`src/rtl/axil_uart_pkg.sv`:
```
// axil_uart_pkg: shared definitions for the AXI-Lite UART register front end.
// Holds register word offsets (addr[3:2]), STATUS bit positions, the AXI
// response encoding and the write/read channel FSM state types.
package axil_uart_pkg;

  localparam logic [1:0] TXDATA   = 2'd0;
  localparam logic [1:0] RXDATA   = 2'd1;
  localparam logic [1:0] STATUS   = 2'd2;
  localparam logic [1:0] BAUD_DIV = 2'd3;

  localparam int ST_TX_FULL  = 0;
  localparam int ST_TX_EMPTY = 1;
  localparam int ST_RX_FULL  = 2;
  localparam int ST_RX_OVR   = 3;
  localparam int ST_TX_DROP  = 4;

  typedef enum logic [1:0] {OKAY = 2'b00, SLVERR = 2'b10} resp_t;
  typedef enum logic {W_IDLE, W_RESP} wstate_t;
  typedef enum logic {R_IDLE, R_RESP} rstate_t;

endpackage

```
`src/rtl/axil_uart_regs_fifo.sv`:
```
// sync_fifo: single-clock show-ahead FIFO.
// Ports: clk, rst (async high); push/din write side; pop/dout read side
// (dout is the head entry, valid while !empty); full/empty flags.
// A push on a full FIFO is accepted when a pop happens in the same cycle.
// DEPTH must be a power of two, at least 2.
module sync_fifo #(
  parameter int WIDTH = 8,
  parameter int DEPTH = 4
) (
  input  logic             clk,
  input  logic             rst,
  input  logic             push,
  input  logic [WIDTH-1:0] din,
  input  logic             pop,
  output logic [WIDTH-1:0] dout,
  output logic             full,
  output logic             empty
);

  localparam int AW = $clog2(DEPTH);

  logic [WIDTH-1:0] mem [DEPTH];
  logic [AW-1:0]    wp, rp;
  logic [AW:0]      cnt;
  logic             do_push, do_pop;

  assign full    = (cnt == (AW+1)'(DEPTH));
  assign empty   = (cnt == '0);
  assign do_pop  = pop && !empty;
  assign do_push = push && (!full || do_pop);
  assign dout    = mem[rp];

  always_ff @(posedge clk) begin
    if (do_push) mem[wp] <= din;
  end

  always_ff @(posedge clk or posedge rst) begin
    if (rst) begin
      wp  <= '0;
      rp  <= '0;
      cnt <= '0;
    end else begin
      if (do_push) wp <= wp + 1'b1;
      if (do_pop)  rp <= rp + 1'b1;
      case ({do_push, do_pop})
        2'b10:   cnt <= cnt + 1'b1;
        2'b01:   cnt <= cnt - 1'b1;
        default: cnt <= cnt;
      endcase
    end
  end

endmodule

```
`src/rtl/axil_uart_regs.sv`:
```
// axil_uart_regs: AXI4-Lite slave register block for the UART bridge.
// Ports: clk, rst (async high); s_axi_* AXI-Lite slave (AW/W/B, AR/R);
// tx_data/tx_valid/tx_ready byte stream out of a TX FIFO; rx_data/rx_valid
// single-cycle received byte; baud_div divisor shared by the UART stages.
// Map (addr[3:2]): 0 TXDATA (push), 1 RXDATA (pop), 2 STATUS (read-clear
// of overrun/drop), 3 BAUD_DIV. Anything with addr above bit 3 is SLVERR.
module axil_uart_regs
  import axil_uart_pkg::*;
#(
  parameter int          ADDR_W   = 32,
  parameter int          TX_DEPTH = 4,
  parameter logic [15:0] BAUD_RST = 16'd868
) (
  input  logic              clk,
  input  logic              rst,
  input  logic [ADDR_W-1:0] s_axi_awaddr,
  input  logic              s_axi_awvalid,
  output logic              s_axi_awready,
  input  logic [31:0]       s_axi_wdata,
  input  logic [3:0]        s_axi_wstrb,
  input  logic              s_axi_wvalid,
  output logic              s_axi_wready,
  output logic [1:0]        s_axi_bresp,
  output logic              s_axi_bvalid,
  input  logic              s_axi_bready,
  input  logic [ADDR_W-1:0] s_axi_araddr,
  input  logic              s_axi_arvalid,
  output logic              s_axi_arready,
  output logic [31:0]       s_axi_rdata,
  output logic [1:0]        s_axi_rresp,
  output logic              s_axi_rvalid,
  input  logic              s_axi_rready,
  output logic [7:0]        tx_data,
  output logic              tx_valid,
  input  logic              tx_ready,
  input  logic [7:0]        rx_data,
  input  logic              rx_valid,
  output logic [15:0]       baud_div
);

  // ---------------- write channel ----------------
  wstate_t           wstate, wstate_n;
  logic              aw_held, w_held, aw_hs, w_hs, wr_fire;
  logic [ADDR_W-1:0] awaddr_q, wa;
  logic [15:0]       wdata_q, wd;
  logic [1:0]        wstrb_q, ws;
  resp_t             bresp_q;
  logic              wr_map;
  logic [1:0]        wr_off;

  // Readies are gated by rst so they are low throughout reset.
  assign s_axi_awready = !rst && (wstate == W_IDLE) && !aw_held;
  assign s_axi_wready  = !rst && (wstate == W_IDLE) && !w_held;
  assign aw_hs = s_axi_awvalid && s_axi_awready;
  assign w_hs  = s_axi_wvalid && s_axi_wready;

  // Effective beat: the held copy if captured earlier, else the live bus.
  assign wa = aw_held ? awaddr_q : s_axi_awaddr;
  assign wd = w_held  ? wdata_q  : s_axi_wdata[15:0];
  assign ws = w_held  ? wstrb_q  : s_axi_wstrb[1:0];
  assign wr_map = (wa[ADDR_W-1:4] == '0);
  assign wr_off = wa[3:2];

  always_comb begin
    wstate_n = wstate;
    wr_fire  = 1'b0;
    case (wstate)
      W_IDLE: if ((aw_held || aw_hs) && (w_held || w_hs)) begin
        wr_fire  = 1'b1;
        wstate_n = W_RESP;
      end
      W_RESP: if (s_axi_bready) wstate_n = W_IDLE;
      default: wstate_n = W_IDLE;
    endcase
  end

  always_ff @(posedge clk or posedge rst) begin
    if (rst) begin
      wstate   <= W_IDLE;
      aw_held  <= 1'b0;
      w_held   <= 1'b0;
      awaddr_q <= '0;
      wdata_q  <= '0;
      wstrb_q  <= '0;
      bresp_q  <= OKAY;
    end else begin
      wstate <= wstate_n;
      if (aw_hs) awaddr_q <= s_axi_awaddr;
      if (w_hs) begin
        wdata_q <= s_axi_wdata[15:0];
        wstrb_q <= s_axi_wstrb[1:0];
      end
      if (wr_fire) begin
        aw_held <= 1'b0;
        w_held  <= 1'b0;
        bresp_q <= wr_map ? OKAY : SLVERR;
      end else begin
        if (aw_hs) aw_held <= 1'b1;
        if (w_hs)  w_held  <= 1'b1;
      end
    end
  end

  assign s_axi_bvalid = (wstate == W_RESP);
  assign s_axi_bresp  = bresp_q;

  // ---------------- read channel ----------------
  rstate_t     rstate, rstate_n;
  logic        ar_hs, rd_map, rx_pop, st_clr;
  logic [1:0]  rd_off;
  logic [31:0] rd_val, rdata_q;
  resp_t       rresp_q;

  logic        tx_full, tx_empty, tx_pop, tx_push, tx_drop_set, baud_we;
  logic        rx_full, rx_ovr, tx_drop;
  logic [7:0]  rx_hold;
  logic [15:0] baud_q, baud_nv;

  assign s_axi_arready = !rst && (rstate == R_IDLE);
  assign ar_hs  = s_axi_arvalid && s_axi_arready;
  assign rd_map = (s_axi_araddr[ADDR_W-1:4] == '0);
  assign rd_off = s_axi_araddr[3:2];
  assign rx_pop = ar_hs && rd_map && (rd_off == RXDATA);
  assign st_clr = ar_hs && rd_map && (rd_off == STATUS);

  always_comb begin
    rd_val = '0;
    if (rd_map) begin
      case (rd_off)
        RXDATA: rd_val = {23'b0, rx_full, rx_hold};
        STATUS: begin
          rd_val[ST_TX_FULL]  = tx_full;
          rd_val[ST_TX_EMPTY] = tx_empty;
          rd_val[ST_RX_FULL]  = rx_full;
          rd_val[ST_RX_OVR]   = rx_ovr;
          rd_val[ST_TX_DROP]  = tx_drop;
        end
        BAUD_DIV: rd_val = {16'b0, baud_q};
        default:  rd_val = '0;
      endcase
    end
  end

  always_comb begin
    rstate_n = rstate;
    case (rstate)
      R_IDLE:  if (ar_hs) rstate_n = R_RESP;
      R_RESP:  if (s_axi_rready) rstate_n = R_IDLE;
      default: rstate_n = R_IDLE;
    endcase
  end

  always_ff @(posedge clk or posedge rst) begin
    if (rst) begin
      rstate  <= R_IDLE;
      rdata_q <= '0;
      rresp_q <= OKAY;
    end else begin
      rstate <= rstate_n;
      if (ar_hs) begin
        rdata_q <= rd_val;
        rresp_q <= rd_map ? OKAY : SLVERR;
      end
    end
  end

  assign s_axi_rvalid = (rstate == R_RESP);
  assign s_axi_rdata  = rdata_q;
  assign s_axi_rresp  = rresp_q;

  // ---------------- TX FIFO ----------------
  assign tx_pop      = tx_valid && tx_ready;
  assign tx_push     = wr_fire && wr_map && (wr_off == TXDATA) && ws[0];
  assign tx_drop_set = tx_push && tx_full && !tx_pop;

  sync_fifo #(.WIDTH(8), .DEPTH(TX_DEPTH)) u_tx_fifo (
    .clk   (clk),
    .rst   (rst),
    .push  (tx_push),
    .din   (wd[7:0]),
    .pop   (tx_pop),
    .dout  (tx_data),
    .full  (tx_full),
    .empty (tx_empty)
  );

  assign tx_valid = !tx_empty;

  // ---------------- BAUD_DIV ----------------
  assign baud_we = wr_fire && wr_map && (wr_off == BAUD_DIV);

  always_comb begin
    baud_nv = baud_q;
    if (ws[0]) baud_nv[7:0]  = wd[7:0];
    if (ws[1]) baud_nv[15:8] = wd[15:8];
    if (baud_nv == '0) baud_nv = 16'd1;  // divide-by-zero is meaningless
  end

  // ---------------- RX hold and sticky status ----------------
  // Set events are applied after clears so a coincident set wins.
  always_ff @(posedge clk or posedge rst) begin
    if (rst) begin
      baud_q  <= BAUD_RST;
      rx_hold <= '0;
      rx_full <= 1'b0;
      rx_ovr  <= 1'b0;
      tx_drop <= 1'b0;
    end else begin
      if (baud_we) baud_q <= baud_nv;
      if (st_clr) begin
        rx_ovr  <= 1'b0;
        tx_drop <= 1'b0;
      end
      if (tx_drop_set) tx_drop <= 1'b1;
      if (rx_valid) begin
        rx_hold <= rx_data;
        rx_full <= 1'b1;
        if (rx_full && !rx_pop) rx_ovr <= 1'b1;
      end else if (rx_pop) begin
        rx_full <= 1'b0;
      end
    end
  end

  assign baud_div = baud_q;

  // Bus bits with no register behind them.
  logic unused_bits;
  assign unused_bits = ^{s_axi_wdata[31:16], s_axi_wstrb[3:2],
                         s_axi_awaddr[1:0], s_axi_araddr[1:0]};

endmodule

```
`config.mk`:
```
export PLATFORM = asap7
export DESIGN_NAME = axil_uart_regs
export DESIGN_NICKNAME = d
export VERILOG_FILES = /design/src/rtl/axil_uart_pkg.sv /design/src/rtl/axil_uart_regs_fifo.sv /design/src/rtl/axil_uart_regs.sv
export SDC_FILE = /design/constraint.sdc
export NUM_CORES = 1
export LEC_CHECK = 0
export ABC_AREA = 0
export BUFFER_PORTS_ARGS = -buffer_cell BUFx2_ASAP7_75t_R
export CAP_MARGIN = 25
export CORE_ASPECT_RATIO = 1.4
export CORE_MARGIN = 1
export CORE_UTILIZATION = 50
export CORNER = WC
export DETAILED_ROUTE_END_ITERATION = 12
export PLACE_DENSITY = 0.76
export SETUP_SLACK_MARGIN = 5.0
export SYNTH_ARGS = -nofsm -noshare
export SYNTH_HDL_FRONTEND = slang
export SYNTH_SLANG_ARGS = --single-unit
```
`constraint.sdc`:
```
# times in ps, capacitances in fF
create_clock -name clk -period 1910 [get_ports clk]
set_input_delay 477.5 -clock clk [delete_from_list [all_inputs] [get_ports clk]]
set_output_delay 477.5 -clock clk [all_outputs]
set_load 2 [all_outputs]
```
After elaboration in Yosys (flattened, before gate mapping)
Memories as Yosys holds them, arrays and structs flattened.
Index checks and enable logic that the tools add are counted.
Widths: inputs -> output; s select.
{"block": "totals", "regBits": 124, "ram_bits": 32, "input_bits": 117, "wordCells": 105, "mem_count": 1}
{"memory": "u_tx_fifo.mem", "depth": 4, "width": 8, "rd": 1, "rd_clocked_by_memory_dff": 0, "wr": 1, "line_no": "axil_uart_regs_fifo.sv:22", "text": "logic [WIDTH-1:0] mem [DEPTH];"}
{"block": "op_classes", "add_sub_neg": 4, "n_eq_ne": 7, "muxes": 32, "bitwise_logic": 2, "reduce_logical": 41}
{"op": "$logic_not 28->1", "count": 2}
{"op": "$mux 16", "count": 3}
{"op": "$mux 32", "count": 1}
{"op": "$pmux 11 s2", "count": 1}
{"op": "$logic_and 1x1->1", "count": 21}
{"op": "$mux 1", "count": 18}
{"op": "$logic_not 16->1", "count": 1}
{"op": "$mux 8", "count": 2}
{"op": "$pmux 5 s3", "count": 1}
{"op": "$reduce_bool 2->1", "count": 5}
{"op": "$eq 2x2->1 const B", "count": 4}
{"op": "$logic_not 1->1", "count": 7}
{"op": "$mux 2", "count": 3}
{"op": "$pmux 3 s2", "count": 1}
{"op": "$add 2x1->2 const B", "count": 2}
{"op": "$eq 2x1->1 const B", "count": 2}
{"op": "$pmux 1 s2", "count": 2}
{"op": "$add 3x1->3 const B", "count": 1}
{"op": "$eq 3x3->1 const B", "count": 1}
{"op": "$logic_not 3->1", "count": 1}
{"op": "$logic_or 1x1->1", "count": 3}
{"op": "$sub 3x1->3 const B", "count": 1}
{"op": "$logic_not 2->1", "count": 1}
{"op": "$not 1->1", "count": 2}

Depth between registers and ports, before layout
{"block": "logic_depth", "ltp_word": 14, "depth_mapped": 12, "ltp_nobuf": 8}

Cells and area by module
From an unflattened synthesis, not the netlist that was laid out.
{"block": "unflattened", "hier_cells": 754, "area_unflattened_um2": 105.457}
{"module": "axil_uart_regs", "instances": 1, "cells_per_inst": 534, "area_each_um2": 76.691, "seq_area_each_um2": 36.771}
{"module": "sync_fifo", "instances": 1, "cells_per_inst": 220, "area_each_um2": 28.766, "seq_area_each_um2": 11.985}

Least setup slack after synthesis
Ideal clock, no wire load.
{"block": "synth_path", "path_kind": "input -> output", "startpoint": "input port rst", "endpoint": "output port s_axi_wready", "arrival_ps": 1201.4, "required_time_ps": 1432.5, "setup_slack_ps": 231.1, "stages": 3, "n_path_buf": 1, "path_cell_list": "INVx1 -> AND3x1 -> BUFx2"}
{"block": "synth_via", "elab_chain_len": 3}
{"element": "start, declared", "line_no": "axil_uart_regs.sv:15", "text": "input logic rst,"}
{"element": "$logic_not 1->1 (no line)"}
{"element": "$logic_and 1x1->1 (2 in a row)", "line_no": "axil_uart_regs.sv:53", "text": "assign s_axi_wready = !rst && (wstate == W_IDLE) && !w_held;"}
{"element": "end, declared", "line_no": "axil_uart_regs.sv:22", "text": "output logic s_axi_wready,"}
No other way between the ends.

Final worst setup path
{"block": "layout_path", "startpoint": "input port rst", "endpoint": "output port s_axi_arready"}
{"block": "layout_via", "elab_chain_len": 2}
{"element": "$logic_not 1->1 (no line)"}
{"element": "$logic_and 1x1->1", "line_no": "axil_uart_regs.sv:119", "text": "assign s_axi_arready = !rst && (rstate == R_IDLE);"}
{"element": "end, declared", "line_no": "axil_uart_regs.sv:28", "text": "output logic s_axi_arready,"}
No other way between the ends.

==> run summary <==
## Yosys
- **#FFs+latches synth** 136
- **total number of yosys warnings** 1
- **area of the mapped netlist** 103.5 sq um
- **post-synthesis instance total** 750
- **portion of synthesized cell area occupied by the leading cell type** 38.07%
- **count of cell types in the netlist** 41
- **commonest register cell after synthesis** DFFASRHQNx1
- **average instance area after synthesis** 0.1381 sq um
- **FFs w/ async S/R, synth** 76.47%
- **share of the yosys chip area belonging to registers** 47.09%
- **cell types with the largest area share after synthesis** DFFASRHQNx1 38%, DFFHQNx1 9.0%, NAND2x1 7.9%, OA21x2 7.8%, AO21x1 7.2%
- **dominant cell type by area after synthesis** DFFASRHQNx1

## Floorplan
- **Std-Cell Rows** 62
- **overall die width** 14.16 um
- **Floorplan Core Area** 202.5 sq um
- **overall die area** 269.5 sq um
- **number of I/O pins** 183
- **Initial Util** 51.14%
- **die outline height** 19.03 um

## Timing
- **final total negative setup slack** 0 ps
- **fin crit period** 1280 ps
- **setup-violating endpoint count in the final report** 0
- **final hold slack** 84.07 ps
- **Max transition margin** 24.91%
- **unrepaired setup endpoints after global routing** false
- **Pins Over Slew Limit** 0
- **period utilization** 67.00%
- **final number of hold-violating endpoints** 0
- **Fin Clk Skew** 8.405 ps
- **Max Clock Freq** 781.4 MHz
- **measured slew at the worst slew-check pin** 240.3 ps

## Clocking
- **master cell of the clock root buffer** BUFx4
- **total of cells resized after clock tree synthesis** 0
- **# H-tree levels** 4
- **clock latency reported for the late side of the worst-skew pair** 124 ps
- **clk sinks** 136
- **maximum buffer depth of the clock tree** 2
- **# hold bufs at CTS** 0
- **post-CTS setup-driven buffer insertion count** 0
- **clk slew on worst S/H paths** 23 ps
- **number of clock buffers inserted by TritonCTS** 17
- **TritonCTS clock tree** built

## Worst setup path
- **dominant delay contributor by cell family on the critical path** buffers and inverters
- **worst path bufs/invs** 4
- **Critical Path, Cell by Cell** BUFx2, INVx4, BUFx5, AND2x2, BUFx2
- **Largest stage delay, worst path** 115 ps
- **worst endpoint data arrival time** 802 ps
- **Critical Path Sink Type** output port
- **maximum fanout encountered on the critical timing path** 53
- **most frequent cell on the critical path** BUFx2
- **WP data required** 1433 ps
- **WS Path Type** in -> out
- **Max stage delay cell, worst path** BUFx5
- **R2R setup slack** 1139 ps
- **startpoint type of the worst setup path** primary input

## Global routing
- **number of global-route vias before repair** 7043
- **maximum number of pins on one net before global-route repair** 54
- **global route overflow** 0
- **first-pass GRT wire length** 3348 um
- **aggregate global-route resource usage** 9.765%

## Routing
- **WL final** 2106 um
- **detail-routed net length per standard cell** 1.896 um
- **first-iteration detailed-routing DRC count** 217
- **final routed DRC violation total** 0
- **final antenna-violating net count** 0
- **via count** 7342
- **number of detailed-route iterations in the first pass** 4
- **number of vias per cell after detailed routing** 6.608

## Finish
- **count of inserted antenna diode cells** 0
- **commonest non-fill, non-tap cell in the layout** BUFx2
- **highest-count cells in the layout ignoring fill and taps** 146 x BUFx2, 104 x DFFASRHQNx1, 104 x TIEHIx1
- **share of cells above drive strength 1** 32.22%
- **Net count, final** 1091
- **area delta synth->final** 19.29%
- **number of non-filler instances in the completed layout** 1111
- **post-route cell area** 123.5 sq um

## Pwr
- **fraction of power consumed by combinational cells** 34.3%
- **total power consumption of the routed design** 242.3 uW
- **switching part of the total** 32.88%
- **Flop pwr share** 38.3%
- **P_int** 161.4 uW
- **switching power** 79.67 uW
- **power density over the cells** 1962 nW/um^2
- **power share of the clock group** 27.4%
- **maximum resistive drop on vdd** 0.0007540 V
- **leakage component of the power** 1242 nW

## Placement
- **number of placed cells counting well taps** 1079
- **Placed Instance Area** 117.9 sq um
- **IO Port Bufs** 142
- **Placer Congestion** 0.5612
- **HPWL after detailed placement** 1592 um

## Hold path
- **Hold WC Path Type** reg -> reg

## Run
- **max-capacitance violation count** 0

## Run status
- **outcome** finished, final reports clean

metal layers:
layer / vias to the layer above / track usage, % / routed length, um
M1: 2826 / - / -
M2: 3947 / 19.82 / 685
M3: 451 / 20.68 / 1098
M4: 118 / 3.162 / 198
M5: 0 / 4.186 / 124
M6: 0 / 0 / 0
M7: - / 0 / 0
power by group through the flow:
stage                     combinational [mW]  clock (mW)  sequential [mW]
after global routing                  0.0873      0.0696           0.0939
after global placement                0.0823           0           0.0940
after detailed placement              0.0828           0           0.0944
after floorplan                       0.0760           0           0.0901
final                                 0.0830      0.0664           0.0928
after CTS                             0.0831      0.0673           0.0929
Yosys cell counts (2+ instances only):
cell,count
DFFHQNx1,32
AND4x1,13
OR2x2,7
AND3x1,14
AO22x1,3
NOR2x2,2
AOI21x1,4
OAI21x1,7
NAND2x1,94
AND2x2,12
XNOR2x2,4
INVx1,85
NOR3x1,2
AO32x1,10
OR5x1,2
OA211x2,18
OA21x2,79
AO222x2,5
BUFx6f,6
BUFx2,54
OAI22x1,8
BUFx12f,2
AO21x1,85
NAND3x1,2
NOR2x1,56
DFFASRHQNx1,104
OR4x1,14
AO21x2,5
OR3x1,9
final timing paths:
kind | from | end | cells past startpoint
max in group asynchronous | rst | baud_div[5]$_DFFE_PP1P_ | 3
setup / recovery | rst | s_axi_arready | 5
setup reg to reg | w_held$_DFFE_PP0P_ | baud_div[6]$_DFFE_PP1P_ | 9
hold / removal | tx_drop$_DFFE_PP0P_ | tx_drop$_DFFE_PP0P_ | 1
min in group asynchronous | rst | awaddr_q[28]$_DFFE_PP0P_ | 2
hold reg to reg | tx_drop$_DFFE_PP0P_ | tx_drop$_DFFE_PP0P_ | 1
state kept, by name, indices dropped and copies added (netlist names):
register,flops
s_axi_bvalid,1
u_tx_fifo.cnt,3
s_axi_bresp,1
u_tx_fifo.rp,2
s_axi_rdata,16
u_tx_fifo.wp,2
aw_held,1
wdata_q,16
rx_hold,8
tx_drop,1
rx_full,1
awaddr_q,30
rx_ovr,1
baud_div,16
s_axi_rvalid,1
u_tx_fifo.mem,32
w_held,1
s_axi_rresp,1
wstrb_q,2
logic make-up after synthesis:
| family | synth area share, % |
|---|---|
| AO/OA/AOI/OAI | 22.88 |
| XOR/XNOR | 0.6195 |
| other | 0.08448 |
| flip-flops | 47.09 |
| buffers and inverters | 8.885 |
| AND/OR/NAND/NOR | 20.44 |
layout make-up:
type | count | area [sq um]
Timing Repair Buffer | 148 | 10.85
Clock inverter | 11 | 1.458
Clock buffer | 21 | 4.184
Sequential cell | 136 | 48.76
Tie cell | 122 | 5.336
Inverter | 86 | 3.820
Tap cell | 124 | 3.616
Multi-Input combinational cell | 463 | 45.50
Fill cell | 1145 | 78.97
stage by stage:
step / setup WS, ps / utilization, %
floorplan: 231.1 / -
global placement: 640.2 / 58.22
global route: 617.2 / 61.00
finish: 630.3 / 61.00
CTS: 638.6 / 61.00
detailed placement: 638.3 / 58.22
Power figures use the tool's default switching activity.
